Note: the PDK is modified. The flow below ran on ASAP7 with modified .lib files, in which the cells' delays, pin capacitances and power were randomly rescaled. The results are therefore not those of the original ASAP7. The other PDK files (.lef, .gds, wire RC) are unchanged.

<file path="src/rtl/viterbi_pkg.sv">
// rtl/viterbi_pkg.sv - shared constants, types and trellis helpers for the K=4 Viterbi decoder
package viterbi_pkg;

  localparam int NSTATES = 8;
  localparam int PM_W    = 8;
  localparam int BM_W    = 2;

  localparam logic [3:0] G0 = 4'b1101;
  localparam logic [3:0] G1 = 4'b1111;

  typedef logic [2:0] state_t;

  typedef enum logic [1:0] {
    IDLE = 2'd0,
    RUN  = 2'd1,
    DONE = 2'd2
  } sched_state_e;

  function automatic state_t pred0(state_t ns);
    return {ns[1:0], 1'b0};
  endfunction

  function automatic state_t pred1(state_t ns);
    return {ns[1:0], 1'b1};
  endfunction

  // Codeword {c0,c1} emitted when input bit b is shifted into encoder state p.
  function automatic logic [1:0] enc_cw(state_t p, logic b);
    logic [3:0] r;
    r = {b, p};
    return {^(r & G0), ^(r & G1)};
  endfunction

endpackage

</file>
<file path="src/rtl/acs_scheduler_acs.sv">
// rtl/acs_scheduler_acs.sv - combinational add-compare-select for one trellis state
module acs_scheduler_acs
  import viterbi_pkg::*;
#(
  parameter int PM_W = viterbi_pkg::PM_W,
  parameter int BM_W = viterbi_pkg::BM_W
) (
  input  logic [PM_W-1:0] path_0_pmc,
  input  logic            path_0_valid,
  input  logic [BM_W-1:0] path_0_bmc,
  input  logic [PM_W-1:0] path_1_pmc,
  input  logic            path_1_valid,
  input  logic [BM_W-1:0] path_1_bmc,
  output logic            selection,
  output logic            valid_o,
  output logic [PM_W-1:0] path_cost
);

  logic [PM_W-1:0] cost_0;
  logic [PM_W-1:0] cost_1;

  // Ties favour path 0; an invalid path can never win.
  always_comb begin
    cost_0    = path_0_pmc + {{(PM_W-BM_W){1'b0}}, path_0_bmc};
    cost_1    = path_1_pmc + {{(PM_W-BM_W){1'b0}}, path_1_bmc};
    selection = path_1_valid && (!path_0_valid || (cost_1 < cost_0));
    valid_o   = path_0_valid || path_1_valid;
    path_cost = selection ? cost_1 : cost_0;
  end

endmodule

</file>
<file path="src/rtl/acs_scheduler.sv">
// rtl/acs_scheduler.sv - time-multiplexes one ACS over 8 trellis states with double-buffered path metrics
module acs_scheduler
  import viterbi_pkg::*;
#(
  parameter int PM_W    = viterbi_pkg::PM_W,
  parameter int BM_W    = viterbi_pkg::BM_W,
  parameter int NORM_EN = 1
) (
  input  logic              clk,
  input  logic              rst_n,
  input  logic              in_valid,
  output logic              in_ready,
  input  logic              in_first,
  input  logic [4*BM_W-1:0] in_bm,
  output logic              out_valid,
  input  logic              out_ready,
  output logic [7:0]        out_surv,
  output logic [7:0]        out_pm_valid,
  output logic [2:0]        out_best_state,
  output logic [PM_W-1:0]   out_best_cost,
  output logic              busy
);

  sched_state_e state_q, state_d;
  state_t       ns_q, ns_d;
  logic [4*BM_W-1:0] bm_q, bm_d;
  logic bank_q, bank_d;

  logic [NSTATES-1:0][PM_W-1:0] pm0_q, pm0_d, pm1_q, pm1_d;
  logic [NSTATES-1:0]           v0_q, v0_d, v1_q, v1_d;
  logic [NSTATES-1:0]           surv_q, surv_d;

  logic            min_found_q, min_found_d;
  logic [PM_W-1:0] min_cost_q, min_cost_d;
  state_t          min_state_q, min_state_d;

  logic [7:0]      out_surv_q, out_surv_d;
  logic [7:0]      out_pm_valid_q, out_pm_valid_d;
  state_t          out_best_state_q, out_best_state_d;
  logic [PM_W-1:0] out_best_cost_q, out_best_cost_d;

  logic [NSTATES-1:0][PM_W-1:0] rd_pm, wr_pm;
  logic [NSTATES-1:0]           rd_v, wr_v;

  state_t          p0, p1;
  logic [1:0]      cw0, cw1;
  logic [BM_W-1:0] bmc0, bmc1;
  logic            acs_sel, acs_valid;
  logic [PM_W-1:0] acs_cost;

  function automatic logic [BM_W-1:0] pick_bm(input logic [4*BM_W-1:0] bms, input logic [1:0] cw);
    return bms[BM_W*int'(cw) +: BM_W];
  endfunction

  // bank_q selects which bank is read; the other one collects this symbol's results.
  always_comb begin
    rd_pm = bank_q ? pm1_q : pm0_q;
    rd_v  = bank_q ? v1_q  : v0_q;
    p0    = pred0(ns_q);
    p1    = pred1(ns_q);
    cw0   = enc_cw(p0, ns_q[2]);
    cw1   = enc_cw(p1, ns_q[2]);
    bmc0  = pick_bm(bm_q, cw0);
    bmc1  = pick_bm(bm_q, cw1);
  end

  acs_scheduler_acs #(
    .PM_W (PM_W),
    .BM_W (BM_W)
  ) u_acs (
    .path_0_pmc   (rd_pm[p0]),
    .path_0_valid (rd_v[p0]),
    .path_0_bmc   (bmc0),
    .path_1_pmc   (rd_pm[p1]),
    .path_1_valid (rd_v[p1]),
    .path_1_bmc   (bmc1),
    .selection    (acs_sel),
    .valid_o      (acs_valid),
    .path_cost    (acs_cost)
  );

  logic [NSTATES-1:0][PM_W-1:0] rd_pm_n, wr_pm_n;
  logic [NSTATES-1:0]           rd_v_n, wr_v_n;
  logic [NSTATES-1:0]           surv_nx;
  logic                         found_cur, cand_better, min_found_nx;
  logic [PM_W-1:0]              min_cost_nx;
  state_t                       min_state_nx;

  always_comb begin
    state_d          = state_q;
    ns_d             = ns_q;
    bm_d             = bm_q;
    bank_d           = bank_q;
    surv_d           = surv_q;
    min_found_d      = min_found_q;
    min_cost_d       = min_cost_q;
    min_state_d      = min_state_q;
    out_surv_d       = out_surv_q;
    out_pm_valid_d   = out_pm_valid_q;
    out_best_state_d = out_best_state_q;
    out_best_cost_d  = out_best_cost_q;
    rd_pm_n          = rd_pm;
    rd_v_n           = rd_v;
    wr_pm            = bank_q ? pm0_q : pm1_q;
    wr_v             = bank_q ? v0_q  : v1_q;
    wr_pm_n          = wr_pm;
    wr_v_n           = wr_v;

    // Running minimum restarts at ns = 0 and includes the current cycle's result.
    found_cur    = min_found_q && (ns_q != 3'd0);
    cand_better  = acs_valid && (!found_cur || (acs_cost < min_cost_q));
    min_found_nx = found_cur || acs_valid;
    min_cost_nx  = cand_better ? acs_cost : min_cost_q;
    min_state_nx = cand_better ? ns_q : min_state_q;
    surv_nx      = surv_q;
    surv_nx[ns_q] = acs_sel;

    case (state_q)
      IDLE: begin
        if (in_valid) begin
          bm_d    = in_bm;
          ns_d    = 3'd0;
          state_d = RUN;
          if (in_first) begin
            rd_pm_n = '0;
            rd_v_n  = 8'h01;
          end
        end
      end
      RUN: begin
        wr_pm_n[ns_q] = acs_cost;
        wr_v_n[ns_q]  = acs_valid;
        surv_d        = surv_nx;
        min_found_d   = min_found_nx;
        min_cost_d    = min_cost_nx;
        min_state_d   = min_state_nx;
        ns_d          = ns_q + 3'd1;
        if (ns_q == 3'd7) begin
          for (int i = 0; i < NSTATES; i++) begin
            if (!wr_v_n[i]) begin
              wr_pm_n[i] = '0;
            end else if (NORM_EN != 0) begin
              wr_pm_n[i] = wr_pm_n[i] - min_cost_nx;
            end
          end
          state_d          = DONE;
          bank_d           = ~bank_q;
          out_surv_d       = surv_nx;
          out_pm_valid_d   = wr_v_n;
          out_best_state_d = min_found_nx ? min_state_nx : 3'd0;
          out_best_cost_d  = min_found_nx ? min_cost_nx : '0;
        end
      end
      DONE: begin
        if (out_ready) begin
          state_d = IDLE;
        end
      end
      default: state_d = IDLE;
    endcase

    pm0_d = bank_q ? wr_pm_n : rd_pm_n;
    pm1_d = bank_q ? rd_pm_n : wr_pm_n;
    v0_d  = bank_q ? wr_v_n  : rd_v_n;
    v1_d  = bank_q ? rd_v_n  : wr_v_n;
  end

  always_ff @(posedge clk or negedge rst_n) begin
    if (!rst_n) begin
      state_q          <= IDLE;
      ns_q             <= 3'd0;
      bm_q             <= '0;
      bank_q           <= 1'b0;
      pm0_q            <= '0;
      pm1_q            <= '0;
      v0_q             <= 8'h01;
      v1_q             <= 8'h01;
      surv_q           <= '0;
      min_found_q      <= 1'b0;
      min_cost_q       <= '0;
      min_state_q      <= 3'd0;
      out_surv_q       <= '0;
      out_pm_valid_q   <= 8'h01;
      out_best_state_q <= 3'd0;
      out_best_cost_q  <= '0;
    end else begin
      state_q          <= state_d;
      ns_q             <= ns_d;
      bm_q             <= bm_d;
      bank_q           <= bank_d;
      pm0_q            <= pm0_d;
      pm1_q            <= pm1_d;
      v0_q             <= v0_d;
      v1_q             <= v1_d;
      surv_q           <= surv_d;
      min_found_q      <= min_found_d;
      min_cost_q       <= min_cost_d;
      min_state_q      <= min_state_d;
      out_surv_q       <= out_surv_d;
      out_pm_valid_q   <= out_pm_valid_d;
      out_best_state_q <= out_best_state_d;
      out_best_cost_q  <= out_best_cost_d;
    end
  end

  assign in_ready       = (state_q == IDLE);
  assign out_valid      = (state_q == DONE);
  assign busy           = (state_q == RUN) || (state_q == DONE);
  assign out_surv       = out_surv_q;
  assign out_pm_valid   = out_pm_valid_q;
  assign out_best_state = out_best_state_q;
  assign out_best_cost  = out_best_cost_q;

endmodule

</file>
<file path="config.mk">
export PLATFORM = asap7
export DESIGN_NAME = acs_scheduler
export DESIGN_NICKNAME = d
export VERILOG_FILES = /design/src/rtl/viterbi_pkg.sv /design/src/rtl/acs_scheduler_acs.sv /design/src/rtl/acs_scheduler.sv
export SDC_FILE = /design/constraint.sdc
export NUM_CORES = 1
export LEC_CHECK = 0
export ABC_AREA = 1
export BC_NLDM_LIB_FILES = /design/modified/asap7sc7p5t_AO_RVT_FF_nldm_211120.lib /design/modified/asap7sc7p5t_INVBUF_RVT_FF_nldm_220122.lib /design/modified/asap7sc7p5t_OA_RVT_FF_nldm_211120.lib /design/modified/asap7sc7p5t_SIMPLE_RVT_FF_nldm_211120.lib /design/modified/asap7sc7p5t_SEQ_RVT_FF_nldm_220123.lib
export BUFFER_PORTS_ARGS = -buffer_cell BUFx2_ASAP7_75t_R
export CAP_MARGIN = 10
export CORE_AREA = 1 1 33.6 33.8
export CORNER = BC
export CTS_CLUSTER_DIAMETER = 40
export DETAILED_ROUTE_END_ITERATION = 10
export DIE_AREA = 0 0 34.6 34.8
export PLACE_DENSITY = 0.45
export SKIP_CTS_REPAIR_TIMING = 1
export SLEW_MARGIN = 20
export SYNTH_ARGS = -nofsm -noshare
export SYNTH_HDL_FRONTEND = slang
export SYNTH_SLANG_ARGS = --single-unit
export TNS_END_PERCENT = 30
</file>
<file path="constraint.sdc">
# times in ps, capacitances in fF
create_clock -name clk -period 1370 [get_ports clk]
set_clock_uncertainty 10 [all_clocks]
set_input_delay 137 -clock clk [delete_from_list [all_inputs] [get_ports clk]]
set_output_delay 137 -clock clk [all_outputs]
set_load 0.5 [all_outputs]
</file>
<file path="asap7_excerpts/config.mk">
# From asap7/config.mk (excerpt)
# The design's config.mk overrides what is set with ?=.
export DONT_USE_CELLS          = *x1p*_ASAP7* *xp*_ASAP7*
export DONT_USE_CELLS          += SDF* ICG*
export IO_PLACER_H             ?= M4
export IO_PLACER_V             ?= M5
export PLACE_DENSITY ?= 0.60
export MIN_ROUTING_LAYER       ?= M2
export MIN_CLK_ROUTING_LAYER   ?= M4
export MAX_ROUTING_LAYER       ?= M7
</file>
<file path="asap7_excerpts/tech.lef">
# From asap7/lef/asap7_tech_1x_201209.lef (excerpt)
LAYER M2
  TYPE ROUTING ;
  DIRECTION HORIZONTAL ;
  WIDTH 0.018 ;
  PITCH 0.045 0.036 ;
END M2
LAYER M3
  TYPE ROUTING ;
  DIRECTION VERTICAL ;
  PITCH 0.036 ;
  WIDTH 0.018 ;
END M3
LAYER M4
  TYPE ROUTING ;
  DIRECTION HORIZONTAL ;
  PITCH 0.048 ;
  WIDTH 0.024 ;
END M4
LAYER M5
  TYPE ROUTING ;
  DIRECTION VERTICAL ;
  PITCH 0.048 ;
  WIDTH 0.024 ;
END M5
LAYER M6
  TYPE ROUTING ;
  DIRECTION HORIZONTAL ;
  PITCH 0.064 ;
  WIDTH 0.032 ;
END M6
LAYER M7
  TYPE ROUTING ;
  DIRECTION VERTICAL ;
  PITCH 0.064 ;
  WIDTH 0.032 ;
  TYPE ROUTING ;
  DIRECTION VERTICAL ;
END M7
# From asap7/lef/asap7sc7p5t_28_R_1x_220121a.lef (excerpt)
SITE asap7sc7p5t
  CLASS CORE ;
  SIZE 0.054 BY 0.270 ;
END asap7sc7p5t
</file>
<file path="asap7_excerpts/setRC.tcl">
# From asap7/setRC.tcl (excerpt)
# kohm/um and fF/um, for estimates until the routed wires are extracted.
set_layer_rc -layer M2 -resistance 4.62311E-02 -capacitance 1.84542E-01
set_layer_rc -layer M3 -resistance 3.63251E-02 -capacitance 1.53955E-01
set_layer_rc -layer M4 -resistance 2.03083E-02 -capacitance 1.89434E-01
set_layer_rc -layer M5 -resistance 1.93005E-02 -capacitance 1.71593E-01
set_layer_rc -layer M6 -resistance 1.18619E-02 -capacitance 1.76146E-01
set_layer_rc -layer M7 -resistance 1.25311E-02 -capacitance 1.47030E-01
set_wire_rc -signal -resistance 3.23151E-02 -capacitance 1.73323E-01
set_wire_rc -clock -resistance 5.13971E-02 -capacitance 1.44549E-01
</file>
<file path="asap7_excerpts/modified/cells.lib">
/* modified .lib (not the original values) */
/* An excerpt, not the whole library; the values are the modified ones that the flow read. Cells:
   for some kinds of gate, the type with the most instances after synthesis of the first run. It
   also covers part of the worst setup path after synthesis of the first run. Some of that path's
   arcs have their delay table, with only the index points near the path's slews and loads. Of an
   arc's conditions, only those that set its delay on the path are kept. The other tables are
   samples, cut to their first index points. All files have the units and conditions of the first.
   Everything else is left out. */
/* /design/modified/asap7sc7p5t_AO_RVT_FF_nldm_211120.lib (modified) */
library (asap7sc7p5t_AO_RVT_FF_nldm_211120) {
  delay_model : table_lookup;
  capacitive_load_unit (1,ff);
  leakage_power_unit : "1pW";
  time_unit : "1ps";
  voltage_unit : "1V";
  nom_voltage : 0.77;
  lu_table_template (delay_template_7x7_x1) {
    variable_1 : input_net_transition;
    variable_2 : total_output_net_capacitance;
  }
  cell (AO21x1_ASAP7_75t_R) {
    area : 0.08748;
    leakage_power () {
      value : 36.0866;
    }
    pin (Y) {
      direction : output;
      function : "(A1 * A2) + (B)";
      max_capacitance : 46.08;
    }
    pin (A1) {
      direction : input;
      capacitance : 0.657208;
      rise_capacitance : 0.657208;
      fall_capacitance : 0.648293;
    }
    pin (A2) {
      direction : input;
      capacitance : 0.672223;
      rise_capacitance : 0.672223;
      fall_capacitance : 0.672041;
    }
    pin (B) {
      direction : input;
      capacitance : 0.672531;
      rise_capacitance : 0.664427;
      fall_capacitance : 0.672531;
    }
  }
  cell (AO22x1_ASAP7_75t_R) {
    area : 0.13122;
    pin (Y) {
      direction : output;
      function : "(A1 * A2) + (B1 * B2)";
      max_capacitance : 46.08;
      timing () {
        related_pin : "A2";
        timing_sense : positive_unate;
        timing_type : combinational;
        when : "(A1 * !B1 * B2)";
        cell_fall (delay_template_7x7_x1) {
          index_1 ("10, 20");
          index_2 ("0.72, 1.44");
          values ( \
            "23.2779, 26.195", \
            "26.0212, 28.9314" \
          );
        }
      }
    }
    pin (A1) {
      direction : input;
      capacitance : 0.440028;
      rise_capacitance : 0.440028;
      fall_capacitance : 0.43978;
    }
    pin (A2) {
      direction : input;
      capacitance : 0.478159;
      rise_capacitance : 0.472288;
      fall_capacitance : 0.478159;
    }
    pin (B1) {
      direction : input;
      capacitance : 0.465855;
      rise_capacitance : 0.465855;
      fall_capacitance : 0.460352;
    }
    pin (B2) {
      direction : input;
      capacitance : 0.494097;
      rise_capacitance : 0.494097;
      fall_capacitance : 0.493485;
    }
  }
}
/* /design/modified/asap7sc7p5t_INVBUF_RVT_FF_nldm_220122.lib (modified) */
library (asap7sc7p5t_INVBUF_RVT_FF_nldm_211120) {
  lu_table_template (delay_template_7x7_x1) {
    variable_1 : input_net_transition;
    variable_2 : total_output_net_capacitance;
  }
  power_lut_template (power_template_7x7_x1) {
    variable_1 : input_transition_time;
    variable_2 : total_output_net_capacitance;
  }
  cell (BUFx2_ASAP7_75t_R) {
    area : 0.0729;
    leakage_power () {
      value : 33.0519;
    }
    pin (Y) {
      direction : output;
      function : "A";
      max_capacitance : 92.16;
    }
    pin (A) {
      direction : input;
      capacitance : 0.467404;
      rise_capacitance : 0.467404;
      fall_capacitance : 0.467132;
    }
  }
  cell (BUFx4f_ASAP7_75t_R) {
    area : 0.11664;
    pin (Y) {
      direction : output;
      function : "A";
      max_capacitance : 184.32;
      timing () {
        related_pin : "A";
        timing_sense : positive_unate;
        timing_type : combinational;
        cell_fall (delay_template_7x7_x1) {
          index_1 ("10, 20, 40");
          index_2 ("2.88, 5.76, 11.52");
          values ( \
            "21.6129, 24.8797, 30.4934", \
            "26.173, 29.3745, 35.0105", \
            "32.9613, 36.3924, 42.1969" \
          );
        }
      }
    }
    pin (A) {
      direction : input;
      capacitance : 0.88286;
      rise_capacitance : 0.88286;
      fall_capacitance : 0.882406;
    }
  }
  cell (INVx1_ASAP7_75t_R) {
    area : 0.04374;
    leakage_power () {
      value : 15.0035;
    }
    pin (Y) {
      direction : output;
      function : "!A";
      max_capacitance : 46.08;
      timing () {
        related_pin : "A";
        timing_sense : negative_unate;
        timing_type : combinational;
        cell_fall (delay_template_7x7_x1) {
          index_1 ("20, 40");
          index_2 ("11.52, 23.04");
          values ( \
            "33.7467, 59.8151", \
            "40.0888, 66.1224" \
          );
        }
      }
      internal_power () {
        related_pin : "A";
        rise_power (power_template_7x7_x1) {
          index_1 ("5, 10");
          index_2 ("0.72, 1.44");
          values ( \
            "0.0921073, 0.094862", \
            "0.0886835, 0.0903414" \
          );
        }
      }
    }
    pin (A) {
      direction : input;
      capacitance : 0.642693;
      rise_capacitance : 0.642657;
      fall_capacitance : 0.642693;
    }
  }
}
/* /design/modified/asap7sc7p5t_OA_RVT_FF_nldm_211120.lib (modified) */
library (asap7sc7p5t_OA_RVT_FF_nldm_211120) {
  lu_table_template (delay_template_7x7_x1) {
    variable_1 : input_net_transition;
    variable_2 : total_output_net_capacitance;
  }
  cell (OA21x2_ASAP7_75t_R) {
    area : 0.10206;
    leakage_power () {
      value : 60.3804;
    }
    pin (Y) {
      direction : output;
      function : "(A1 * B) + (A2 * B)";
      max_capacitance : 92.16;
      timing () {
        related_pin : "A1";
        timing_sense : positive_unate;
        timing_type : combinational;
        cell_rise (delay_template_7x7_x1) {
          index_1 ("5, 10, 20");
          index_2 ("1.44, 2.88, 5.76");
          values ( \
            "22.8811, 26.5833, 32.9247", \
            "25.0192, 28.7222, 35.0587", \
            "29.1183, 32.7832, 39.1068" \
          );
        }
      }
    }
    pin (A1) {
      direction : input;
      capacitance : 0.680193;
      rise_capacitance : 0.671132;
      fall_capacitance : 0.680193;
    }
    pin (A2) {
      direction : input;
      capacitance : 0.713339;
      rise_capacitance : 0.713339;
      fall_capacitance : 0.713263;
    }
    pin (B) {
      direction : input;
      capacitance : 0.699953;
      rise_capacitance : 0.699953;
      fall_capacitance : 0.692177;
    }
  }
}
/* /design/modified/asap7sc7p5t_SIMPLE_RVT_FF_nldm_211120.lib (modified) */
library (asap7sc7p5t_SIMPLE_RVT_FF_nldm_250407) {
  lu_table_template (delay_template_7x7) {
    variable_1 : input_net_transition;
    variable_2 : total_output_net_capacitance;
  }
  power_lut_template (power_template_7x7) {
    variable_1 : input_transition_time;
    variable_2 : total_output_net_capacitance;
  }
  cell (AND2x2_ASAP7_75t_R) {
    area : 0.08748;
    cell_leakage_power : 41.1253;
    leakage_power () {
      value : 41.1253;
    }
    pin (Y) {
      direction : output;
      function : "(A * B)";
      max_capacitance : 92.16;
      timing () {
        related_pin : "A";
        timing_sense : positive_unate;
        timing_type : combinational;
        cell_rise (delay_template_7x7) {
          index_1 ("5, 10, 20");
          index_2 ("1.44, 2.88, 5.76");
          values ( \
            "17.4452, 20.4323, 25.5851", \
            "18.6096, 21.5939, 26.7399", \
            "20.6877, 23.6878, 28.8491" \
          );
        }
      }
    }
    pin (A) {
      direction : input;
      capacitance : 0.576838;
      rise_capacitance : 0.576838;
      fall_capacitance : 0.565321;
    }
    pin (B) {
      direction : input;
      capacitance : 0.588551;
      rise_capacitance : 0.587662;
      fall_capacitance : 0.588551;
    }
  }
  cell (FAx1_ASAP7_75t_R) {
    area : 0.20412;
    cell_leakage_power : 77.0779;
    leakage_power () {
      value : 77.0779;
    }
    pin (CON) {
      direction : output;
      function : "(!A * !B) + (!A * !CI) + (!B * !CI)";
      max_capacitance : 46.08;
      timing () {
        related_pin : "B";
        timing_sense : negative_unate;
        timing_type : combinational;
        when : "(!A * CI)";
        cell_rise (delay_template_7x7) {
          index_1 ("40, 80");
          index_2 ("0.72, 1.44, 2.88, 5.76");
          values ( \
            "36.9891, 43.9335, 55.8567, 78.3962", \
            "47.8581, 56.8086, 72.152, 97.6579" \
          );
        }
      }
    }
    pin (SN) {
      direction : output;
      function : "(A * B * !CI) + (A * !B * CI) + (!A * B * CI) + (!A * !B * !CI)";
      max_capacitance : 46.08;
    }
    pin (A) {
      direction : input;
      capacitance : 1.87982;
      rise_capacitance : 1.87982;
      fall_capacitance : 1.87809;
    }
    pin (B) {
      direction : input;
      capacitance : 2.06262;
      rise_capacitance : 2.05961;
      fall_capacitance : 2.06262;
    }
    pin (CI) {
      direction : input;
      capacitance : 1.51919;
      rise_capacitance : 1.51712;
      fall_capacitance : 1.51919;
    }
  }
  cell (NAND2x1_ASAP7_75t_R) {
    area : 0.08748;
    cell_leakage_power : 58.4182;
    leakage_power () {
      value : 58.4182;
    }
    pin (Y) {
      direction : output;
      function : "(!A) + (!B)";
      max_capacitance : 46.08;
      internal_power () {
        related_pin : "B";
        rise_power (power_template_7x7) {
          index_1 ("5, 10");
          index_2 ("0.72, 1.44");
          values ( \
            "0.217553, 0.237856", \
            "0.198421, 0.216036" \
          );
        }
      }
    }
    pin (A) {
      direction : input;
      capacitance : 0.820025;
      rise_capacitance : 0.820025;
      fall_capacitance : 0.794436;
    }
    pin (B) {
      direction : input;
      capacitance : 0.821218;
      rise_capacitance : 0.819994;
      fall_capacitance : 0.821218;
    }
  }
  cell (NAND3x1_ASAP7_75t_R) {
    area : 0.16038;
    pin (Y) {
      direction : output;
      function : "(!A) + (!B) + (!C)";
      max_capacitance : 46.08;
      timing () {
        related_pin : "C";
        timing_sense : negative_unate;
        timing_type : combinational;
        cell_fall (delay_template_7x7) {
          index_1 ("80, 160");
          index_2 ("1.44, 2.88, 5.76");
          values ( \
            "12.7481, 16.9598, 24.1856", \
            "12.507, 18.3331, 27.5755" \
          );
        }
      }
    }
    pin (A) {
      direction : input;
      capacitance : 1.07972;
      rise_capacitance : 1.07637;
      fall_capacitance : 1.07972;
    }
    pin (B) {
      direction : input;
      capacitance : 1.05029;
      rise_capacitance : 1.05029;
      fall_capacitance : 1.01618;
    }
    pin (C) {
      direction : input;
      capacitance : 1.01339;
      rise_capacitance : 1.01339;
      fall_capacitance : 0.97562;
    }
  }
  cell (NOR2x1_ASAP7_75t_R) {
    area : 0.08748;
    cell_leakage_power : 16.973;
    leakage_power () {
      value : 16.973;
    }
    pin (Y) {
      direction : output;
      function : "(!A * !B)";
      max_capacitance : 46.08;
      timing () {
        related_pin : "A";
        timing_sense : negative_unate;
        timing_type : combinational;
        cell_rise (delay_template_7x7) {
          index_1 ("5, 10");
          index_2 ("0.72, 1.44, 2.88");
          values ( \
            "11.4636, 14.6553, 20.8977", \
            "13.5227, 16.8162, 23.0899" \
          );
        }
      }
    }
    pin (A) {
      direction : input;
      capacitance : 0.904235;
      rise_capacitance : 0.873783;
      fall_capacitance : 0.904235;
    }
    pin (B) {
      direction : input;
      capacitance : 0.916478;
      rise_capacitance : 0.916478;
      fall_capacitance : 0.914851;
    }
  }
  cell (OR3x1_ASAP7_75t_R) {
    area : 0.08748;
    cell_leakage_power : 32.0349;
    leakage_power () {
      value : 32.0349;
    }
    pin (Y) {
      direction : output;
      function : "(A) + (B) + (C)";
      max_capacitance : 46.08;
      timing () {
        related_pin : "A";
        timing_sense : positive_unate;
        timing_type : combinational;
        cell_rise (delay_template_7x7) {
          index_1 ("5, 10, 20");
          index_2 ("0.72, 1.44, 2.88");
          values ( \
            "15.2779, 18.4611, 24.4277", \
            "17.4301, 20.6174, 26.5954", \
            "20.3698, 23.603, 29.6629" \
          );
        }
      }
    }
    pin (A) {
      direction : input;
      capacitance : 0.62101;
      rise_capacitance : 0.62101;
      fall_capacitance : 0.619844;
    }
    pin (B) {
      direction : input;
      capacitance : 0.582528;
      rise_capacitance : 0.571387;
      fall_capacitance : 0.582528;
    }
    pin (C) {
      direction : input;
      capacitance : 0.613955;
      rise_capacitance : 0.601505;
      fall_capacitance : 0.613955;
    }
  }
  cell (TIEHIx1_ASAP7_75t_R) {
    area : 0.04374;
    cell_leakage_power : 0.363235;
    leakage_power () {
      value : 0.363235;
    }
    pin (H) {
      direction : output;
      function : "1";
    }
  }
  cell (XOR2x2_ASAP7_75t_R) {
    area : 0.16038;
    cell_leakage_power : 64.6652;
    leakage_power () {
      value : 64.6652;
    }
    pin (Y) {
      direction : output;
      function : "(A * !B) + (!A * B)";
      max_capacitance : 92.16;
      timing () {
        related_pin : "A";
        timing_sense : non_unate;
        timing_type : combinational;
        cell_rise (delay_template_7x7) {
          index_1 ("5, 10");
          index_2 ("1.44, 2.88");
          values ( \
            "31.6857, 35.2319", \
            "33.6984, 37.2503" \
          );
        }
      }
    }
    pin (A) {
      direction : input;
      capacitance : 0.836494;
      rise_capacitance : 0.771724;
      fall_capacitance : 0.836494;
    }
    pin (B) {
      direction : input;
      capacitance : 0.908662;
      rise_capacitance : 0.908662;
      fall_capacitance : 0.903168;
    }
  }
}
/* /design/modified/asap7sc7p5t_SEQ_RVT_FF_nldm_220123.lib (modified) */
library (asap7sc7p5t_SEQ_RVT_FF_nldm_220123) {
  lu_table_template (delay_template_7x7) {
    variable_1 : input_net_transition;
    variable_2 : total_output_net_capacitance;
  }
  power_lut_template (passive_power_template_7x1) {
    variable_1 : input_transition_time;
  }
  cell (DFFASRHQNx1_ASAP7_75t_R) {
    area : 0.37908;
    leakage_power () {
      value : 144.91;
    }
    pin (QN) {
      direction : output;
      function : "IQN";
      max_capacitance : 46.08;
      timing () {
        related_pin : "CLK";
        timing_sense : non_unate;
        timing_type : rising_edge;
        cell_fall (delay_template_7x7) {
          index_1 ("5, 10");
          index_2 ("0.72, 1.44");
          values ( \
            "46.7487, 51.7641", \
            "48.7099, 53.7317" \
          );
        }
      }
    }
    pin (CLK) {
      direction : input;
      capacitance : 0.422648;
      rise_capacitance : 0.422648;
      fall_capacitance : 0.422485;
      internal_power () {
        when : "(!D * !RESETN * !SETN * !QN)";
        rise_power (passive_power_template_7x1) {
          index_1 ("5, 10, 20");
          values ( \
            "0.277635, 0.273618, 0.269727" \
          );
        }
      }
    }
    pin (D) {
      direction : input;
      capacitance : 0.52368;
      rise_capacitance : 0.52368;
      fall_capacitance : 0.521229;
    }
    pin (RESETN) {
      direction : input;
      capacitance : 0.674444;
      rise_capacitance : 0.674444;
      fall_capacitance : 0.672255;
    }
    pin (SETN) {
      direction : input;
      capacitance : 0.978146;
      rise_capacitance : 0.976172;
      fall_capacitance : 0.978146;
    }
    ff (IQN,IQNN) {
      clear : "!SETN";
      clocked_on : "CLK";
      next_state : "!D";
      preset : "!RESETN";
    }
  }
}
</file>
(results with the modified .lib)
-- After elaboration in Yosys (flattened, before gate mapping)
Index checks and enable logic that the tools add are counted.
- bits in registers: 205
- input port bits: 13
- output and inout bits: 30
- logic and storage cells: 129
- $add $sub $neg: 11
- $lt $le $gt $ge: 6
- eq/ne operators: 6
- shift operators: 2
- muxes and demuxes: 51
- bitwise logic cells: 1
- reduce and logical (&&, ||, !) cells: 22
- operators by type and width (operator ; number):
    64-bit 2-to-1 mux ; 9
    8-bit 2-to-1 mux ; 22
    64-bit bitwise mux ; 1
    8-bit subtractor ; 8
    8-bit binary-select mux with 2-bit select ; 2
    8-bit demux with 3-bit select ; 1
    8-bit by 2-bit adder with 8-bit output ; 2
    8-bit bitwise mux ; 2
    8-bit less-than comparator ; 2
    4-bit XOR reduction ; 4
    8-bit by 4-bit indexed part select with 2-bit output ; 2
    3-bit by 4-bit less-than comparator with 1-bit output, second input constant ; 3
    3-bit 2-to-1 mux ; 3
    2-bit 2-to-1 mux ; 3
    2-bit one-hot mux with 3 select lines ; 1
    3-bit one-hot mux with 2 select lines ; 1
    2-bit AND reduction ; 3
    1-bit logical OR ; 5
    1-bit binary-select mux with 2-bit select ; 2
    1-bit logical AND ; 4
    2-bit inequality test, second input constant ; 2
    3-bit by 1-bit adder with 3-bit output, second input constant ; 1
    1-bit demux with 3-bit select ; 1
    3-bit == test, second input constant ; 1
    11 further kinds ; 14

-- Logic depth before layout (Yosys ltp)
Gate-level depths: netlist of the first run.
- depth in word-level cells: 17
- depth in mapped cells: 53

-- By module
From an unflattened synthesis of the first run, not the netlist that was laid out.
- cells, all modules: 2681
- area total of the unflattened synthesis: 301.296 um2
- modules (own cells, without submodules) (module ; instances ; cells each ; area each (um2) ; seq. area each (um2)):
    acs_scheduler ; 1 ; 2529 ; 287.182 ; 77.332
    acs_scheduler_acs ; 1 ; 152 ; 14.113 ; 0.000

-- Worst setup path before layout of the first run
No wires, ideal clock.
- path type: register to register
- start: reg bank_q
- end: reg pm1_q[46] in the netlist's numbering
- library setup time: 19.2 ps
- arrival: 1015.2 ps
- slack: 325.7 ps
- stages on the path, launching flop included: 51
- path buffers: 10
- cell sequence: DFFASRHQNx1 > BUFx6f > BUFx4f > BUFx4f > BUFx4f > BUFx2 > BUFx2 > BUFx2 > BUFx2 > AO21x1 > AO22x1 > AO221x1 > FAx1 > INVx1 > NAND2x2 > NOR2x1 > NAND2x1 > INVx1 > [15 not listed] > NAND2x1 > NAND2x1 > NAND2x2 > BUFx12f > NAND3x2 > NAND2x2 > INVx1 > FAx1 > NAND3x1 > NAND2x1 > NAND3x1 > NAND2x1 > NAND3x1 > NAND2x1 > NAND2x1 > NAND2x1 > NAND2x1 > NAND2x1
- RTL lines (item ; RTL line ; RTL):
    start, declared ; acs_scheduler.sv:27 ; logic bank_q, bank_d;
    start signal, assigned ; acs_scheduler.sv:190 ; bank_q <= bank_d;
    end signal, assigned ; acs_scheduler.sv:192 ; pm1_q <= pm1_d;
    end, declared ; acs_scheduler.sv:29 ; logic [NSTATES-1:0][PM_W-1:0] pm0_q, pm0_d, pm1_q, pm1_d;

-- Use of the excerpt's cells after synthesis of the first run
- cells by type (library cell ; number ; total area (um2)):
    NAND2x1 ; 853 ; 74.620
    INVx1 ; 481 ; 21.039
    AO21x1 ; 216 ; 18.896
    NAND3x1 ; 210 ; 33.680
    DFFASRHQNx1 ; 204 ; 77.332
    OA21x2 ; 129 ; 13.166
    BUFx2 ; 88 ; 6.415
    AND2x2 ; 54 ; 4.724
    NOR2x1 ; 54 ; 4.724
    OR3x1 ; 47 ; 4.112
    AO22x1 ; 19 ; 2.493
    FAx1 ; 10 ; 2.041
    XOR2x2 ; 10 ; 1.604
    BUFx4f ; 4 ; 0.467
    TIEHIx1 ; 1 ; 0.044
    other types (20) ; 361 ; 49.601
    all cells ; 2741 ; 314.957

-- Worst setup path after synthesis of the first run, arc by arc
No wires, ideal clock.
- path type: register to register
- clock arrival at the launching flip-flop: 0.0 ps
- arcs (library cell ; arc ; edge in and out ; input slew (ps) ; load (fF) ; cell delay (ps)):
    DFFASRHQNx1 ; CLK -> QN ; rise -> fall ; 0.0 ; 1.08 ; 47.3
    BUFx6f ; A -> Y ; fall -> fall ; 21.4 ; 12.46 ; 32.0
    BUFx4f ; A -> Y ; fall -> fall ; 21.3 ; 8.28 ; 32.3
    BUFx4f ; A -> Y ; fall -> fall ; 20.7 ; 8.08 ; 31.9
    BUFx4f ; A -> Y ; fall -> fall ; 20.3 ; 6.45 ; 30.2
    BUFx2 ; A -> Y ; fall -> fall ; 17.4 ; 5.98 ; 35.2
    BUFx2 ; A -> Y ; fall -> fall ; 26.7 ; 6.58 ; 40.0
    BUFx2 ; A -> Y ; fall -> fall ; 29.2 ; 6.40 ; 40.6
    BUFx2 ; A -> Y ; fall -> fall ; 28.7 ; 7.84 ; 43.0
    AO21x1 ; A1 -> Y ; fall -> fall ; 33.8 ; 1.30 ; 28.9
    AO22x1 ; A2 -> Y ; fall -> fall ; 13.1 ; 0.57 ; 23.5
    AO221x1 ; C -> Y ; fall -> fall ; 9.3 ; 2.06 ; 32.7
    [27 not listed] ; n/a ; n/a ; n/a ; n/a ; n/a
    INVx1 ; A -> Y ; rise -> fall ; 36.8 ; 13.98 ; 44.6
    FAx1 ; B -> CON ; fall -> rise ; 70.5 ; 2.69 ; 66.4
    NAND3x1 ; C -> Y ; rise -> fall ; 86.2 ; 1.80 ; 13.8
    NAND2x1 ; B -> Y ; fall -> rise ; 19.6 ; 1.73 ; 13.5
    NAND3x1 ; A -> Y ; rise -> fall ; 15.7 ; 1.64 ; 9.7
    NAND2x1 ; B -> Y ; fall -> rise ; 16.6 ; 1.08 ; 10.5
    NAND3x1 ; A -> Y ; rise -> fall ; 11.7 ; 0.82 ; 6.9
    NAND2x1 ; B -> Y ; fall -> rise ; 11.4 ; 0.82 ; 8.3
    NAND2x1 ; B -> Y ; rise -> fall ; 11.1 ; 0.82 ; 6.6
    NAND2x1 ; B -> Y ; fall -> rise ; 10.2 ; 1.64 ; 10.4
    NAND2x1 ; B -> Y ; rise -> fall ; 15.4 ; 0.82 ; 7.1
    NAND2x1 ; B -> Y ; fall -> rise ; 10.7 ; 0.52 ; 7.3
- arrival: 1015.2 ps
- data required time: 1340.8 ps
- slack: 325.7 ps

(results with the modified .lib)
==> flow_metrics.tcl, run 1 <==
set metrics [dict create \
    vias 22758 \
    seq_area_frac_synth_pct 24.55 \
    synth_compound_area_share_pct 17.55 \
    area_growth_pct 6.027 \
    yosysWarnings 1 \
    initial_core_util_pct 29.61 \
    cpMostUsedCell "NAND2x1" \
    yosys-top-cells-area "DFFASRHQNx1, NAND2x1, NAND3x1" \
    drive_above_1_share_pct 14.85 \
    grt_pass1_vias 20281 \
    synthFlopType "DFFASRHQNx1" \
    syn-cell-area_um2 315.0 \
    vias_per_cell 7.085 \
    final_cell_mix "NAND2x1, INVx1, AO21x1, NAND3x1" \
    slowest_delay_ps 83 \
    design.core.area_um2 1064 \
    fp.dieH_um 34.80 \
    cp_max_fo 87 \
    startpoint_type "flop" \
    ioPinCount 43 \
    regArea_um2 77.33 \
    worstSetupEndpointType "flop" \
    synth_xor_area_share_pct 0.8657 \
    grt_max_degree 89 \
    cts_buffers 16 \
    cp_top_family "simple AND/OR/NAND/NOR gates" \
    syn-mean-instance-area_um2 0.1149 \
    ys_ff_latch 204 \
    globalRouteOverflowTotal 0 \
    max_cap_viol_count 0 \
    wl_um 8742 \
    die_x_um 34.60 \
    nNetsFinal 2922 \
    wire_per_inst_um 2.722 \
    critPathRequiredTime_ps 1436 \
    first_iter_violations 432 \
    io_buffers 42 \
    timing.final.crit_share_pct 86.63 \
    syn_inst 2741 \
    grt_pass1_wl_um 12700 \
    place_congestion 0.5808 \
    max_freq_mhz 842.6 \
    clk_latency_ps 98 \
    cp_slowest_cell "FAx1" \
    setup_violations 0 \
    hold_violations 0 \
    postSynth.asyncResetShare_pct 100.0 \
    cts_root_buf "BUFx8" \
    rsz0062_at_grt "no" \
    clkTransAtPathRegs_ps 18 \
    htree_levels 1 \
    drt-pass1-iter-count 6 \
    clock_sinks 204 \
    cts_tree "done" \
    multi_input_area_um2 202.9 \
    dieArea_um2 1204 \
    setup_tns_ps 0 \
    ant_nets 0 \
    placementRows 121 \
    final_common_cell "NAND2x1" \
    period_minus_slack_ps 1187 \
    worstPathArrival_ps 1253 \
    tightest_slew_ps 266.9 \
    dp_hpwl_um 6430 \
    clockBufferDepth 3 \
    slew_violations 0 \
    grt_usage_pct 8.535 \
    crit_buf_inv 6 \
    synth.largest_area_cell "DFFASRHQNx1" \
    synth_comb_area_leader "simple AND/OR/NAND/NOR gates" \
    post-route-drc-count 0 \
    hold_class "primary input to asynchronous set/reset pin" \
    yosysUniqueCellTypes 35 \
    n_antenna_cell 0 \
    slew_headroom_pct 16.60 \
    synth_top_cell_area_share_pct 24.55 \
    outcome "finished, final reports clean" \
    fillers 5120 \
    critPathKind "flop to flop" \
    synth_adder_area_share_pct 0.6481 \
    synth-simple-area-share_pct 45.33 \
]
==> layout make-up <==
cell class	instances	share of cell area, %
timing repair buffer	61	1.751
tap	303	2.646
clock inverter	7	0.2358
sequential	204	23.16
multi-input combinational	1908	60.75
clock buffer	21	2.026
tie	204	2.672
inverter	504	6.759
==> per-stage QoR <==
step	hold slack [ps]	setup WS (ps)	instance area (um2)	util, %	cells
after floorplan	45.38	325.7	323.8	-	2944
after global placement	46.74	241.8	325.4	30.59	3181
after detailed placement	46.50	235.6	325.4	30.59	3181
after CTS	31.66	224.7	333.0	31.30	3209
after global routing	20.59	147.1	333.9	31.39	3212
final	26.25	183.1	333.9	31.39	3212
==> sequential cells by signal, indices dropped and copies added (netlist names) <==
name,flops
bank_q,1
bm_q,8
min_cost_q,8
min_found_q,1
min_state_q,3
ns_q,3
out_best_cost,8
out_best_state,3
out_pm_valid,8
out_surv,8
pm0_q,64
pm1_q,64
state_q,2
surv_q,7
v0_q,8
v1_q,8
==> cell usage after synthesis (3+ instances only) <==
cell type    count
AND2x2          54
AND3x1          21
AO21x1         216
AO221x1          9
AO22x1          19
AO32x1          12
AOI21x1         53
BUFx12f         11
BUFx2           88
BUFx3            8
BUFx4f           4
BUFx6f           9
DFFASRHQNx1    204
FAx1            10
INVx1          481
INVx2           17
INVx3            3
NAND2x1        853
NAND2x2         60
NAND3x1        210
NAND3x2         19
NOR2x1          54
NOR2x2          25
OA21x2         129
OAI21x1         29
OAI22x1         58
OR2x2           13
OR3x1           47
XNOR2x2          7
XOR2x2          10
==> path summary, 6_finish.rpt <==
kind / from / end / slack [ps] / depth (start not counted)
min in group clk: out_ready / state_q[1] / 39 / 2
hold reg to reg: out_best_cost[5] / out_best_cost[5] / 46 / 2
max in group asynchronous: rst_n / v0_q[0] / 1064 / 3
hold / removal: rst_n / out_surv[6] / 26 / 1
setup / recovery: bank_q / pm1_q[44] / 183 / 39
setup reg to reg: bank_q / pm1_q[44] / 183 / 39
==> kinds of logic (layout without fill, tap and decap cells) <==
family	Yosys count	count (layout)
other cells	1	204
fa+ha+maj	10	10
simple gates	1356	1356
xor+xnor	17	17
buf+inv	628	593
compound gates	525	525
flops	204	204
==> per-layer routing <==
layer  vias up  part of all wire (%)  track usage, %  wire length (um)
M1        8619                     -               -                 -
M2       13153                    43           21.59              3794
M3         911                    50           17.74              4343
M4          75                   5.8           1.126               504
M5           0                   1.1          0.8417               100
M6           0                     0               0                 0
M7           -                     0               0                 0
Power of run 1 is left out: the tool's default activity adds up to more than one toggle a clock period on the data nets, which glitch-free logic cannot reach.
==> run 2, diff against run 1 <==
CORE_AREA = 2 2 34.6 34.8   (was 1 1 33.6 33.8)
DIE_AREA = 0 0 36.6 36.8   (was 0 0 34.6 34.8)
(results with the modified .lib)
==> run 2 against run 1 <==
Net effect: largest cell class unchanged; sequential share of layout area increased by 0.12 points; clock-buffer cell count is 2 lower; first-iteration DRC count is 19% lower; cell area fell by 0.53%.
==> flow_metrics.tcl, run 2 (synthesized netlist as in run 1, its figures left out) <==
set metrics [dict create \
    regArea_um2 77.33 \
    drt-pass1-iter-count 6 \
    critPathKind "flop to flop" \
    slowest_delay_ps 76 \
    clkTransAtPathRegs_ps 17 \
    dp_hpwl_um 6447 \
    worstSetupEndpointType "flop" \
    timing.final.crit_share_pct 85.08 \
    area_growth_pct 5.463 \
    final_cells 3210 \
    clock_sinks 204 \
    ioPinCount 43 \
    fp.dieH_um 36.80 \
    critPathRequiredTime_ps 1451 \
    fillers 5024 \
    dp_slack_ps 243.5 \
    worstPathArrival_ps 1247 \
    hold_violations 0 \
    htree_levels 1 \
    drive_above_1_share_pct 14.85 \
    post-route-drc-count 0 \
    wl_um 8791 \
    outcome "finished, final reports clean" \
    vias_per_cell 7.077 \
    final_cell_mix "NAND2x1, INVx1, AO21x1, NAND3x1" \
    ant_nets 0 \
    cts_buffers 16 \
    grt_usage_pct 7.619 \
    setup_ws_ps 204.4 \
    n_antenna_cell 0 \
    final_common_cell "NAND2x1" \
    rsz0062_at_grt "no" \
    setup_violations 0 \
    period_minus_slack_ps 1166 \
    place_congestion 0.5791 \
    placed_cells 3181 \
    first_iter_violations 350 \
    slew_headroom_pct 31.92 \
    wire_per_inst_um 2.739 \
    design.core.area_um2 1053 \
    max_freq_mhz 857.9 \
    cts_root_buf "BUFx8" \
    grt_pass1_wl_um 12760 \
    tightest_slew_ps 217.9 \
    cpMostUsedCell "NAND2x1" \
    cp_slowest_cell "DFFASRHQNx1" \
    multi_input_area_um2 202.9 \
    globalRouteOverflowTotal 0 \
    reg_top3 "pm0_q: 64 flops, pm1_q: 64 flops" \
    grt_max_degree 124 \
    die_x_um 36.60 \
    hold_class "primary input to asynchronous set/reset pin" \
    vias 22717 \
    grt_pass1_vias 20481 \
    nNetsFinal 2924 \
    setup_tns_ps 0 \
    initial_core_util_pct 29.90 \
    placementRows 120 \
    slew_violations 0 \
    io_buffers 42 \
    max_cap_viol_count 0 \
    clockBufferDepth 3 \
    cp_max_fo 66 \
    holdWs_ps 28.28 \
    clk_latency_ps 101 \
    cts_tree "done" \
    startpoint_type "flop" \
    dieArea_um2 1347 \
]
[run 2: path summary, 6_finish.rpt]
kind                                       start          endpoint  slack (ps)  cells past startpoint
worst max-delay path                      bank_q         pm1_q[46]         204                     45
worst min-delay path                       rst_n         pm0_q[46]          28                      1
worst max register to register            bank_q         pm1_q[46]         204                     45
worst min register to register  out_best_cost[3]  out_best_cost[3]          48                      2
max in group asynchronous                  rst_n   out_pm_valid[0]        1059                      4
min in group clk                       out_ready        state_q[1]          37                      2
[run 2: final cells by class]
cell class | instances | area share [%]
Multi-Input combinational cell | 1908 | 61.08
Sequential cell | 204 | 23.28
Tie cell | 204 | 2.686
Tap cell | 301 | 2.642
Clock buffer | 19 | 1.554
Clock inverter | 7 | 0.1492
Timing Repair Buffer | 63 | 1.813
Inverter | 504 | 6.795
[run 2: per-stage QoR]
stage          utilization, %  area, um2
4_1_cts                 31.45      331.2
5_1_grt                 31.54      332.2
3_5_place_dp            30.91      325.5
3_3_place_gp            30.91      325.5
6_report                31.54      332.2
2_1_floorplan               -      323.8
[run 2: per-layer routing]
metal	vias to the layer above	wire, um	GRT usage [%]
M1	8620	-	-
M2	13120	3749	18.57
M3	902	4371	15.95
M4	75	506	1.118
M5	0	164	1.125
M6	0	0	0
M7	-	0	0
[run 2: worst max-delay path, delay by kind of cell, from the launching register on]
family	cells	cell delay, ps
adders and majority gates	1	74
buffers and inverters	6	228
and+or+nand+nor	38	652
DFF	1	76
Power of run 2 is left out for the same reason.
